File: src/rtl/arb_pkg.sv
// Shared types for the memory port arbiter: FSM state encoding and owner tag.
package arb_pkg;

  typedef enum logic [1:0] {
    IDLE    = 2'd0,
    GRANT_A = 2'd1,
    GRANT_B = 2'd2
  } arb_state_t;

  typedef enum logic {
    OWNER_A = 1'b0,
    OWNER_B = 1'b1
  } owner_t;

endpackage

File: src/rtl/mem_port_arbiter_if.sv
// Requester and memory-side signals of the shared memory port.
interface mem_port_arbiter_if #(
  parameter int unsigned AW = 8,
  parameter int unsigned DW = 8
);

  logic          req_a;
  logic [AW-1:0] addr_a;
  logic [DW-1:0] wdata_a;
  logic          we_a;
  logic          gnt_a;
  logic          done_a;

  logic          req_b;
  logic [AW-1:0] addr_b;
  logic [DW-1:0] wdata_b;
  logic          we_b;
  logic          gnt_b;
  logic          done_b;

  logic          mem_valid;
  logic [AW-1:0] mem_addr;
  logic [DW-1:0] mem_wdata;
  logic          mem_we;
  logic          mem_ready;
  logic [DW-1:0] mem_rdata;
  logic [DW-1:0] rdata;

  // Arbiter view.
  modport slave (
    input  req_a, addr_a, wdata_a, we_a,
    input  req_b, addr_b, wdata_b, we_b,
    input  mem_ready, mem_rdata,
    output gnt_a, done_a, gnt_b, done_b,
    output mem_valid, mem_addr, mem_wdata, mem_we, rdata
  );

  // Requesters plus memory, as seen from outside the arbiter.
  modport master (
    output req_a, addr_a, wdata_a, we_a,
    output req_b, addr_b, wdata_b, we_b,
    output mem_ready, mem_rdata,
    input  gnt_a, done_a, gnt_b, done_b,
    input  mem_valid, mem_addr, mem_wdata, mem_we, rdata
  );

endinterface

File: src/rtl/scale_mux.sv
// Two-way steering mux; sel_a_i picks a_i, otherwise b_i.
module scale_mux #(
  parameter int unsigned WIDTH = 8
) (
  input  logic             sel_a_i,
  input  logic [WIDTH-1:0] a_i,
  input  logic [WIDTH-1:0] b_i,
  output logic [WIDTH-1:0] y_o
);

  assign y_o = sel_a_i ? a_i : b_i;

endmodule

File: src/rtl/mem_port_arbiter.sv
// Round-robin arbiter for the shared memory port; holds the grant for a whole
// transaction and hands over without a bubble when the other side is waiting.
module mem_port_arbiter
  import arb_pkg::*;
#(
  parameter int unsigned AW = 8,
  parameter int unsigned DW = 8
) (
  input  logic                 clk,
  input  logic                 rst_,
  mem_port_arbiter_if.slave    bus
);

  arb_state_t    state_q, state_d;
  owner_t        last_q, last_d;

  logic          gnt_a;
  logic          gnt_b;
  logic          mem_valid;
  logic [AW-1:0] mux_addr;
  logic [DW-1:0] mux_wdata;
  logic [0:0]    mux_we;

  // State register; last resets to B so A wins the first tie.
  always_ff @(posedge clk or negedge rst_) begin
    if (!rst_) begin
      state_q <= IDLE;
      last_q  <= OWNER_B;
    end else begin
      state_q <= state_d;
      last_q  <= last_d;
    end
  end

  // Next state; a completing owner's own req is ignored so it must re-arbitrate.
  always_comb begin
    state_d = state_q;
    last_d  = last_q;
    case (state_q)
      IDLE: begin
        if (bus.req_a && bus.req_b) begin
          state_d = (last_q == OWNER_A) ? GRANT_B : GRANT_A;
        end else if (bus.req_a) begin
          state_d = GRANT_A;
        end else if (bus.req_b) begin
          state_d = GRANT_B;
        end
      end
      GRANT_A: begin
        if (bus.mem_ready) begin
          last_d  = OWNER_A;
          state_d = bus.req_b ? GRANT_B : IDLE;
        end
      end
      GRANT_B: begin
        if (bus.mem_ready) begin
          last_d  = OWNER_B;
          state_d = bus.req_a ? GRANT_A : IDLE;
        end
      end
      default: state_d = IDLE;
    endcase
  end

  // Grants decode straight from state so reset drops them immediately.
  always_comb begin
    gnt_a = 1'b0;
    gnt_b = 1'b0;
    case (state_q)
      GRANT_A: gnt_a = 1'b1;
      GRANT_B: gnt_b = 1'b1;
      default: ;
    endcase
  end

  assign mem_valid = gnt_a | gnt_b;

  scale_mux #(.WIDTH(AW)) u_addr_mux (
    .sel_a_i (gnt_a),
    .a_i     (bus.addr_a),
    .b_i     (bus.addr_b),
    .y_o     (mux_addr)
  );

  scale_mux #(.WIDTH(DW)) u_wdata_mux (
    .sel_a_i (gnt_a),
    .a_i     (bus.wdata_a),
    .b_i     (bus.wdata_b),
    .y_o     (mux_wdata)
  );

  scale_mux #(.WIDTH(1)) u_we_mux (
    .sel_a_i (gnt_a),
    .a_i     (bus.we_a),
    .b_i     (bus.we_b),
    .y_o     (mux_we)
  );

  assign bus.gnt_a     = gnt_a;
  assign bus.gnt_b     = gnt_b;
  assign bus.done_a    = gnt_a & bus.mem_ready;
  assign bus.done_b    = gnt_b & bus.mem_ready;
  assign bus.mem_valid = mem_valid;
  assign bus.mem_addr  = mux_addr;
  assign bus.mem_wdata = mux_wdata;
  assign bus.mem_we    = mux_we[0] & mem_valid;
  assign bus.rdata     = bus.mem_rdata;

endmodule

File: src/flat_wrapper.sv
// flat-port wrapper written by rule: the top's interface ports become plain ports
module mem_port_arbiter_flat import arb_pkg::*;
#(
  parameter int unsigned AW = 8,
  parameter int unsigned DW = 8
)
  (clk, rst_, bus_req_a, bus_addr_a, bus_wdata_a, bus_we_a, bus_req_b, bus_addr_b, bus_wdata_b, bus_we_b, bus_mem_ready, bus_mem_rdata, bus_gnt_a, bus_done_a, bus_gnt_b, bus_done_b, bus_mem_valid, bus_mem_addr, bus_mem_wdata, bus_mem_we, bus_rdata);
  mem_port_arbiter_if #(.AW(AW), .DW(DW)) bus_i ();
  input  logic clk;
  input  logic rst_;
  input wire logic [$bits(bus_i.req_a)-1:0] bus_req_a;
  input wire logic [$bits(bus_i.addr_a)-1:0] bus_addr_a;
  input wire logic [$bits(bus_i.wdata_a)-1:0] bus_wdata_a;
  input wire logic [$bits(bus_i.we_a)-1:0] bus_we_a;
  input wire logic [$bits(bus_i.req_b)-1:0] bus_req_b;
  input wire logic [$bits(bus_i.addr_b)-1:0] bus_addr_b;
  input wire logic [$bits(bus_i.wdata_b)-1:0] bus_wdata_b;
  input wire logic [$bits(bus_i.we_b)-1:0] bus_we_b;
  input wire logic [$bits(bus_i.mem_ready)-1:0] bus_mem_ready;
  input wire logic [$bits(bus_i.mem_rdata)-1:0] bus_mem_rdata;
  output wire logic [$bits(bus_i.gnt_a)-1:0] bus_gnt_a;
  output wire logic [$bits(bus_i.done_a)-1:0] bus_done_a;
  output wire logic [$bits(bus_i.gnt_b)-1:0] bus_gnt_b;
  output wire logic [$bits(bus_i.done_b)-1:0] bus_done_b;
  output wire logic [$bits(bus_i.mem_valid)-1:0] bus_mem_valid;
  output wire logic [$bits(bus_i.mem_addr)-1:0] bus_mem_addr;
  output wire logic [$bits(bus_i.mem_wdata)-1:0] bus_mem_wdata;
  output wire logic [$bits(bus_i.mem_we)-1:0] bus_mem_we;
  output wire logic [$bits(bus_i.rdata)-1:0] bus_rdata;
  assign bus_i.req_a = bus_req_a;
  assign bus_i.addr_a = bus_addr_a;
  assign bus_i.wdata_a = bus_wdata_a;
  assign bus_i.we_a = bus_we_a;
  assign bus_i.req_b = bus_req_b;
  assign bus_i.addr_b = bus_addr_b;
  assign bus_i.wdata_b = bus_wdata_b;
  assign bus_i.we_b = bus_we_b;
  assign bus_i.mem_ready = bus_mem_ready;
  assign bus_i.mem_rdata = bus_mem_rdata;
  assign bus_gnt_a = bus_i.gnt_a;
  assign bus_done_a = bus_i.done_a;
  assign bus_gnt_b = bus_i.gnt_b;
  assign bus_done_b = bus_i.done_b;
  assign bus_mem_valid = bus_i.mem_valid;
  assign bus_mem_addr = bus_i.mem_addr;
  assign bus_mem_wdata = bus_i.mem_wdata;
  assign bus_mem_we = bus_i.mem_we;
  assign bus_rdata = bus_i.rdata;
  mem_port_arbiter #(.AW(AW), .DW(DW)) u_core (.clk(clk), .rst_(rst_), .bus(bus_i));
endmodule
File: config.mk
export PLATFORM = asap7
export DESIGN_NAME = mem_port_arbiter_flat
export DESIGN_NICKNAME = d
export VERILOG_FILES = /design/src/rtl/arb_pkg.sv /design/src/rtl/mem_port_arbiter_if.sv /design/src/rtl/scale_mux.sv /design/src/rtl/mem_port_arbiter.sv /design/src/flat_wrapper.sv
export SDC_FILE = /design/constraint.sdc
export NUM_CORES = 1
export LEC_CHECK = 0
export BUFFER_PORTS_ARGS = -buffer_cell BUFx2_ASAP7_75t_R
export CORE_MARGIN = 0.75
export CORE_UTILIZATION = 33
export CORNER = WC
export DETAILED_ROUTE_END_ITERATION = 7
export PLACE_DENSITY = 0.8
export SKIP_LAST_GASP = 1
export SYNTH_ARGS = -nofsm -noshare
export SYNTH_HDL_FRONTEND = slang
export SYNTH_HIERARCHICAL = 1
export SYNTH_MINIMUM_KEEP_SIZE = 0
export SYNTH_SLANG_ARGS = --single-unit
File: constraint.sdc
# times in ps, capacitances in fF
create_clock -name clk -period 400 [get_ports clk]
set_input_delay 20 -clock clk [delete_from_list [all_inputs] [get_ports clk]]
set_output_delay 20 -clock clk [all_outputs]
set_load 10 [all_outputs]
==> run_results.csv, run 1 <==
group,metric,value,unit
status,status,"finished clean",
floorplan,core.rowCount,17,
cells_and_area,drive_gt1_share,85.6,%
detailed_routing,m2_length,70,microns
yosys,synth_area_per_cell,0.106,sq um
detailed_routing,routedWlPerCell,1.30,microns
placed_design,hpwlAfterDp,194,microns
cts,htreeDepth,1,
detailed_routing,drtPass1Iterations,2,
worst_setup_path,critPathCaptureType,"output port",
worst_setup_path,rr_endpoint,"u_core/state_q[1]$_DFFE_PN0P_",
worst_setup_path,start_kind,"flip-flop",
worst_hold_path,hold_path.class,"primary input to flip-flop",
cells_and_area,syn_to_final_growth,72.9,%
worst_setup_path,r2r.worst_path.cells,4,
detailed_routing,drtAntennaViolNets,0,
yosys,synthDistinctLibCells,20,
yosys,netlist_instances,70,
cells_and_area,utilization,59.6,%
floorplan,die_area,39.0,sq um
timing,hold_violations,0,
cts,cts_resized,0,
yosys,ys_warn_count,36,
yosys,ys_seq_elements,3,
timing,fin_skew,2.60,ps
grt,grt_use_total,7.11,%
cells_and_area,antenna_cells,0,
cts,clk_path_buf_depth,2,
cts,cts_tree,"done",
floorplan,pin_count,77,
timing,drv_slew,0,
grt,grt_overflow,0,
grt,grt_pass1_wl,336,microns
worst_setup_path,crit_required,380,ps
pwr,ir_worst_vdd,6.29,mV
cts,clk_pin_slew,15,ps
detailed_routing,routed_wl,216,microns
grt,grt_max_degree,22,
worst_setup_path,crit_arrival,365,ps
yosys,synth_top_area_share,23.3,%
detailed_routing,m3_length,79,microns
timing,worstMarginPinSlew,82.5,ps
placed_design,port_buffers,60,
cells_and_area,final_common_cell,"BUFx2",
worst_setup_path,timing.rr.start,"u_core/state_q[1]$_DFFE_PN0P_",
yosys,synth_area_leaders,"AO21x2, AND2x2, DFFASRHQNx1",
worst_setup_path,path_class,"flip-flop to output port",
worst_setup_path,endpoint,"bus_mem_we",
worst_setup_path,crit_start,"u_core/state_q[0]$_DFFE_PN0P_",
cts,numCtsBuffers,3,
pwr,p_leak,158,nW
flow_run,drv_cap,0,
cts,cts_sinks,3,
cts,cts_root_buf,"BUFx2",
floorplan,die_w,6.25,microns
pwr,pwr_density_cell,16900,nW/um^2
yosys,synthDominantAreaCellType,"AO21x2",
timing,rsz0062_at_grt,"no",
detailed_routing,via_per_inst,4.90,
timing,finalCritPeriodShare,96.3,%
detailed_routing,drt_iter0_markers,6,
cells_and_area,nNetsFinal,180,
yosys,synth_area,7.44,sq um
cells_and_area,layout_common_cells,"BUFx2, AND2x2, AO21x2, INVx1",
yosys,yosysSeqAreaShare,15.3,%
floorplan,die_h,6.25,microns
timing,slew_headroom,74.2,%
floorplan,core_area,21.6,sq um
timing,tns,0,ps
detailed_routing,num_vias,814,
timing,fmax,2600,MHz
timing,setup_viol_count_final,0,
timing,post-route-min-period,385,ps
grt,grt_pass1_vias,835,
worst_setup_path,crit_fanout,21,
detailed_routing,wl_m4,54,microns
detailed_routing,drc,0,
cts,clk_latency,50,ps
floorplan,initial_utilization,34.5,%
worst_setup_path,rrSetupSlack,130,ps
placed_design,gp_congestion,0.467,
==> layout make-up <==
class / instances / area, sq um
multi-input combinational: 50 / 5.21
fill: 148 / 8.70
clock buffer: 4 / 0.292
sequential: 3 / 1.14
timing repair buffer: 66 / 4.81
tie: 3 / 0.131
tap: 34 / 0.991
inverter: 6 / 0.292
==> critical path, cell delays in order, from the launching register on <==
cell and delay (ps):
DFFASRHQNx1 90, INVx1 28, AND2x4 53, AND2x4 37, AO21x2 23, AND2x4 26, BUFx2 55
==> per-layer routing <==
layer	global-route usage, %	vias to the layer above	share of wire [%]
M4	5.15	26	25
M6	0.548	0	0
M5	3.15	6	5.6
M3	13.2	66	37
M7	0	-	0
M1	-	346	-
M2	13.4	370	32
==> synthesized netlist by cell type <==
cell,instances
XOR2x2,1
INVx2,2
BUFx2,8
AND3x1,2
AND2x4,2
AND4x1,1
OA21x2,2
AOI21x1,1
DFFASRHQNx1,3
AOI211x1,2
AND2x2,18
BUFx3,1
BUFx6f,1
AND4x2,1
TIEHIx1,1
INVx1,4
NOR2x1,1
AO21x1,1
OAI22x1,1
AO21x2,17
==> logic make-up (layout without fill, tap and decap cells) <==
logic type                after synthesis  count (layout)  synth area share (%)
other                                   1               3                 0.588
buffers and inverters                  16              76                  14.9
DFF                                     3               3                  15.3
xor gates and xnor gates                1               1                  2.16
and+or+nand+nor                        25              25                  31.6
AOI/OAI and AO/OA                      24              24                  35.5
==> stage by stage <==
stage	std cells	hold slack (ps)	power, W	cell area, sq um	setup slack (ps)
finish	166	7.31	0.000217	12.9	14.7
global route	166	5.67	0.000225	12.9	0.325
CTS	165	0.0890	0.000219	12.8	10.9
detailed placement	159	9.46	0.000207	12.3	68.8
global placement	159	8.71	0.000206	12.3	74.9
floorplan	72	-22.8	0.000176	7.58	43.1
==> flip-flops by register name, summed over array words and instances, names as in the netlist <==
signal,count
u_core/state_q,2
u_core/last_q,1
==> worst min path at each step <==
stage | start | to | cells past startpoint | slack (ps)
floorplan | rst_ | u_core/last_q$_DFFE_PN1P_ | 0 | -23
global placement | rst_ | u_core/last_q$_DFFE_PN1P_ | 1 | 9
detailed placement | rst_ | u_core/last_q$_DFFE_PN1P_ | 1 | 9
CTS | rst_ | u_core/last_q$_DFFE_PN1P_ | 3 | 0.09
global route | bus_req_a | u_core/state_q[0]$_DFFE_PN0P_ | 2 | 6
finish | bus_req_a | u_core/state_q[0]$_DFFE_PN0P_ | 2 | 7
==> repair_timing <==
| item | in CTS | in global routing |
|---|---|---|
| hold buffers | 2 | 1 |
| setup buffers | 0 | 0 |
| endpoints found under the hold margin | 3 | 1 |
==> where the power goes <==
part | total [W] | internal (W) | switching, W
clock | 0.0000114 | 0.00000775 | 0.00000361
sequential | 0.0000142 | 0.0000118 | 0.00000240
combinational | 0.000192 | 0.0000651 | 0.000127
No activity file was read; power rests on OpenSTA's default activity.
==> run 2: changes to the inputs <==
--- a/config.mk
+++ b/config.mk
@@ -10,7 +10,7 @@
 export CORE_UTILIZATION = 33
 export CORNER = WC
 export DETAILED_ROUTE_END_ITERATION = 7
-export PLACE_DENSITY = 0.8
+export PLACE_DENSITY = 0.81
 export SKIP_LAST_GASP = 1
 export SYNTH_ARGS = -nofsm -noshare
 export SYNTH_HDL_FRONTEND = slang
==> run 2 against run 1 <==
  * The flow now finishes with violations (negative hold slack)
  * First-iteration DRC count increased to 3.0 times the previous value
  * Fmax fell by 0.35%
  * Critical path depth did not move
  * Clock skew down 0.64 ps
  * Largest power group unchanged
==> run_results.csv, run 2 (synthesis gave the netlist of run 1 again) <==
group,metric,value,unit
detailed_routing,via_per_inst,4.99,
timing,fin_worst_hold_slack,-0.753,ps
cells_and_area,fillers,142,
worst_setup_path,timing.rr.start,"u_core/state_q[1]$_DFFE_PN0P_",
placed_design,dp.cells,159,
detailed_routing,wl_m4,61,microns
grt,grt_pass1_wl,333,microns
detailed_routing,num_vias,824,
pwr,pwr_density_cell,17000,nW/um^2
worst_setup_path,path_class,"flip-flop to output port",
cts,htreeDepth,1,
cells_and_area,final_common_cell,"BUFx2",
floorplan,core_area,21.6,sq um
cells_and_area,drive_gt1_share,85.5,%
placed_design,gp_congestion,0.514,
worst_setup_path,r2r.worst_path.cells,4,
status,violations,"negative hold slack",
timing,post-route-min-period,387,ps
timing,finalCritPeriodShare,96.7,%
cells_and_area,top_regs,"u_core/state_q (2), u_core/last_q (1)",
pwr,p_leak,157,nW
detailed_routing,routedWlPerCell,1.34,microns
cts,cts_tree,"done",
grt,grt_overflow,0,
worst_setup_path,rr_endpoint,"u_core/state_q[1]$_DFFE_PN0P_",
cts,cts_resized,0,
detailed_routing,drt_iter0_markers,18,
worst_setup_path,start_kind,"flip-flop",
floorplan,die_h,6.25,microns
detailed_routing,routed_wl,221,microns
timing,worstMarginPinSlew,83.1,ps
status,status,"finished, violations left",
cts,numCtsBuffers,3,
timing,hold_violations,1,
timing,slew_headroom,74.0,%
cells_and_area,nNetsFinal,179,
detailed_routing,m2_length,66,microns
flow_run,drv_cap,0,
floorplan,pin_count,77,
cts,cts_sinks,3,
cells_and_area,syn_to_final_growth,72.0,%
timing,fmax,2590,MHz
cts,clk_pin_slew,15,ps
cts,cts_root_buf,"BUFx2",
pwr,ir_worst_vdd,6.32,mV
grt,grt_pass1_vias,840,
timing,final.setup.worst_slack,13.3,ps
worst_setup_path,crit_arrival,367,ps
timing,setup_viol_count_final,0,
worst_setup_path,crit_required,380,ps
placed_design,port_buffers,60,
placed_design,post-place-ws,69.3,ps
cells_and_area,antenna_cells,0,
detailed_routing,drtPass1Iterations,2,
cts,clk_path_buf_depth,2,
floorplan,die_w,6.25,microns
timing,tns,0,ps
pwr,power,0.000218,W
worst_setup_path,rrSetupSlack,130,ps
cells_and_area,regMostFlops,"u_core/state_q",
placed_design,hpwlAfterDp,199,microns
cts,clk_latency,50,ps
worst_hold_path,hold_path.class,"primary input to asynchronous set/reset pin",
detailed_routing,m3_length,83,microns
detailed_routing,drc,0,
cells_and_area,stdcell_count,165,
grt,grt_use_total,6.93,%
floorplan,die_area,39.0,sq um
floorplan,initial_utilization,34.5,%
cells_and_area,layout_common_cells,"BUFx2, AND2x2, AO21x2, INVx1",
timing,rsz0062_at_grt,"no",
worst_setup_path,crit_fanout,21,
timing,drv_slew,0,
grt,grt_max_degree,22,
detailed_routing,drtAntennaViolNets,0,
floorplan,core.rowCount,17,
cells_and_area,largest_reg_flops,2,
timing,fin_skew,1.96,ps
worst_setup_path,critPathCaptureType,"output port",
## run 2: cell count changes in the layout (fill, tap and decap cells not counted), sizes merged
| cell | change |
|---|---|
| BUF | -1 |
## run 2: metrics by stage
| step | utilization, % | cell area [sq um] |
|---|---|---|
| final | 59.3 | 12.8 |
| after global routing | 59.3 | 12.8 |
| after CTS | 59.3 | 12.8 |
| after detailed placement | 57.3 | 12.3 |
| after global placement | 57.3 | 12.3 |
| after floorplan | - | 7.58 |
## run 2: cell type report
cell class                      count  area [sq um]  share of cell area (%)
Multi-Input combinational cell     50          5.21                    40.7
Clock buffer                        4         0.292                    2.28
Sequential cell                     3          1.14                    8.89
Tap cell                           34         0.991                    7.75
Tie cell                            3         0.131                    1.03
Inverter                            6         0.292                    2.28
Timing Repair Buffer               65          4.74                    37.1
## run 2: how the worst max path moves through the flow
stage,slack [ps],depth (start not counted),startpoint,to
6_report,13,6,u_core/state_q[0]$_DFFE_PN0P_,bus_mem_we
5_1_grt,0.8,6,u_core/state_q[0]$_DFFE_PN0P_,bus_mem_we
4_1_cts,13,6,u_core/state_q[0]$_DFFE_PN0P_,bus_mem_we
3_5_place_dp,69,6,u_core/state_q[0]$_DFFE_PN0P_,bus_mem_we
3_3_place_gp,75,6,u_core/state_q[0]$_DFFE_PN0P_,bus_mem_we
2_1_floorplan,43,5,u_core/state_q[0]$_DFFE_PN0P_,bus_mem_addr[0]
## run 2: report_power, final
| group | internal, W | switching (W) | leakage (nW) |
|---|---|---|---|
| Combinational | 0.0000650 | 0.000127 | 146 |
| Sequential | 0.0000118 | 0.00000236 | 6.96 |
| Clock | 0.00000775 | 0.00000360 | 3.77 |
| Total | 0.0000846 | 0.000133 | 157 |
## run 2: timing repair
action	CTS	global route
hold buffers	2	0
endpoints found under the hold margin	3	0
setup buffers	0	0
## run 2: worst max-delay path: stages (launching register included)
cell and delay, ps:
DFFASRHQNx1 91, INVx1 28, AND2x4 53, AND2x4 37
AO21x2 23, AND2x4 26, BUFx2 55
## run 2: per-layer routing
| metal | GRT usage [%] | part of all wire [%] | vias to the layer above |
|---|---|---|---|
| M3 | 12.7 | 38 | 73 |
| M7 | 0 | 0 | - |
| M6 | 0.366 | 0 | 0 |
| M1 | - | - | 344 |
| M4 | 5.26 | 28 | 28 |
| M5 | 2.91 | 4.5 | 4 |
| M2 | 13.2 | 30 | 375 |
==> run 3: changes to the inputs <==
--- a/config.mk
+++ b/config.mk
@@ -6,8 +6,10 @@
 export NUM_CORES = 1
 export LEC_CHECK = 0
 export BUFFER_PORTS_ARGS = -buffer_cell BUFx2_ASAP7_75t_R
+export CELL_PAD_IN_SITES_DETAIL_PLACEMENT = 0
+export CELL_PAD_IN_SITES_GLOBAL_PLACEMENT = 2
 export CORE_MARGIN = 0.75
-export CORE_UTILIZATION = 33
+export CORE_UTILIZATION = 15
 export CORNER = WC
 export DETAILED_ROUTE_END_ITERATION = 7
 export PLACE_DENSITY = 0.81
==> run 3 against run 2 <==
  * The run now ends clean
  * Combinational power barely moved
  * Non-clock buffer count did not move
  * Total power rose by 0.65%
  * First-iteration DRC count fell by 89%
  * Global-route usage fell by 2.9 points
  * Final area rose by 3.9%
  * Sequential share of layout area fell by 0.33 points
  * Critical endpoint unchanged
  * Largest power group unchanged
==> run_results.csv, run 3 (synthesis gave the netlist of run 1 again) <==
group,metric,value,unit
worst_setup_path,crit_required,380,ps
pwr,pwr_density_cell,16500,nW/um^2
cts,cts_root_buf,"BUFx2",
worst_setup_path,critPathCaptureType,"output port",
grt,grt_max_degree,22,
timing,tns,0,ps
cells_and_area,final_area,13.3,sq um
cells_and_area,final_common_cell,"BUFx2",
floorplan,die_area,72.9,sq um
timing,fmax,2600,MHz
floorplan,initial_utilization,15.7,%
timing,finalCritPeriodShare,96.2,%
floorplan,core_area,47.4,sq um
placed_design,gp_congestion,0.537,
cells_and_area,largest_reg_flops,2,
cts,clk_latency,50,ps
timing,worstMarginPinSlew,82.2,ps
cts,cts_sinks,3,
pwr,power,0.000219,W
cts,clk_path_buf_depth,2,
timing,fin_skew,1.98,ps
detailed_routing,drtPass1Iterations,2,
floorplan,pin_count,77,
floorplan,core.rowCount,25,
cells_and_area,top_regs,"u_core/state_q (2), u_core/last_q (1)",
worst_setup_path,path_class,"flip-flop to output port",
detailed_routing,routedWlPerCell,1.29,microns
detailed_routing,drc,0,
cells_and_area,antenna_cells,0,
timing,rsz0062_at_grt,"no",
timing,drv_slew,0,
detailed_routing,routed_wl,233,microns
cells_and_area,drive_gt1_share,85.5,%
worst_setup_path,start_kind,"flip-flop",
detailed_routing,num_vias,829,
grt,grt_overflow,0,
cells_and_area,layout_common_cells,"BUFx2, AND2x2, AO21x2, INVx1",
detailed_routing,drtAntennaViolNets,0,
floorplan,die_h,8.54,microns
placed_design,port_buffers,60,
worst_setup_path,crit_fanout,21,
cells_and_area,stdcell_count,181,
cts,numCtsBuffers,3,
cells_and_area,regMostFlops,"u_core/state_q",
detailed_routing,via_per_inst,4.58,
floorplan,die_w,8.54,microns
worst_setup_path,crit_arrival,365,ps
pwr,ir_worst_vdd,1.84,mV
cts,htreeDepth,1,
cts,cts_setup_buffers,0,
detailed_routing,drt_iter0_markers,2,
timing,setup_viol_count_final,0,
pwr,p_leak,158,nW
flow_run,drv_cap,0,
status,status,"finished clean",
worst_hold_path,hold_path.class,"primary input to asynchronous set/reset pin",
grt,grt_pass1_vias,910,
placed_design,placed_area,12.8,sq um
cells_and_area,syn_to_final_growth,78.6,%
cts,clk_pin_slew,15,ps
cells_and_area,utilization,28.0,%
timing,hold_violations,0,
cells_and_area,nNetsFinal,179,
cts,cts_tree,"done",
placed_design,dp.cells,175,
grt,grt_pass1_wl,367,microns
timing,post-route-min-period,385,ps
timing,slew_headroom,74.3,%
placed_design,hpwlAfterDp,207,microns
grt,grt_use_total,4.07,%
==> run 3: changes by cell type in the layout (fill, tap and decap cells not counted) <==
| cell | delta |
|---|---|
| AND2x6 | +1 |
| AND2x4 | -1 |
==> run 3: layout make-up <==
cell class / count / area, sq um
repair buffers: 65 / 4.74
fillers: 238 / 34.1
well taps: 50 / 1.46
inverters: 6 / 0.292
clock buffers: 4 / 0.292
multi-input cells: 50 / 5.23
flip-flops and latches: 3 / 1.14
tie cells: 3 / 0.131
==> run 3: power by group <==
group / total, W / internal (W) / leakage, nW / switching, W
sequential: 0.0000143 / 0.0000118 / 6.96 / 0.00000247
combinational: 0.000193 / 0.0000657 / 148 / 0.000127
clock: 0.0000113 / 0.00000775 / 3.77 / 0.00000353
total: 0.000219 / 0.0000853 / 158 / 0.000133
==> run 3: through the flow <==
stage | setup slack, ps | hold WS [ps]
after global placement | 71.6 | 9.12
after global routing | 0.486 | 1.03
final | 15.0 | 0.911
after detailed placement | 65.8 | 10.5
after CTS | 8.75 | 0.127
after floorplan | 43.1 | -22.8
==> run 3: final timing paths <==
path	from	endpoint	slack, ps	cells after the start
worst max-delay path	u_core/state_q[0]$_DFFE_PN0P_	bus_mem_we	15	6
worst min-delay path	rst_	u_core/last_q$_DFFE_PN1P_	0.9	3
worst max register to register	u_core/state_q[1]$_DFFE_PN0P_	u_core/state_q[1]$_DFFE_PN0P_	132	4
worst min register to register	u_core/last_q$_DFFE_PN1P_	u_core/last_q$_DFFE_PN1P_	123	2
max in group asynchronous	rst_	u_core/last_q$_DFFE_PN1P_	363	3
min in group clk	bus_req_a	u_core/state_q[0]$_DFFE_PN0P_	8	2
==> run 3: worst max-delay path, cell delays in order, from the launching register on <==
cell	delay, ps
DFFASRHQNx1	86
INVx1	24
AND2x6	50
AND2x4	34
AO21x2	38
AND2x4	28
BUFx2	52
==> run 3: per-layer routing <==
metal | wire length (microns) | global-route usage, % | vias up
M7 | 0 | 0 | -
M2 | 72 | 7.41 | 370
M4 | 47 | 2.66 | 43
M3 | 90 | 7.47 | 70
M5 | 21 | 2.42 | 2
M6 | 0 | 0.197 | 0
M1 | - | - | 344
==> run 3: what timing repair did <==
| item | in CTS | in global routing |
|---|---|---|
| hold endpoints to repair | 3 | 0 |
| gates resized for setup | 0 | 1 |
| setup endpoints to repair | 0 | 17 |
| hold buffers | 2 | 0 |
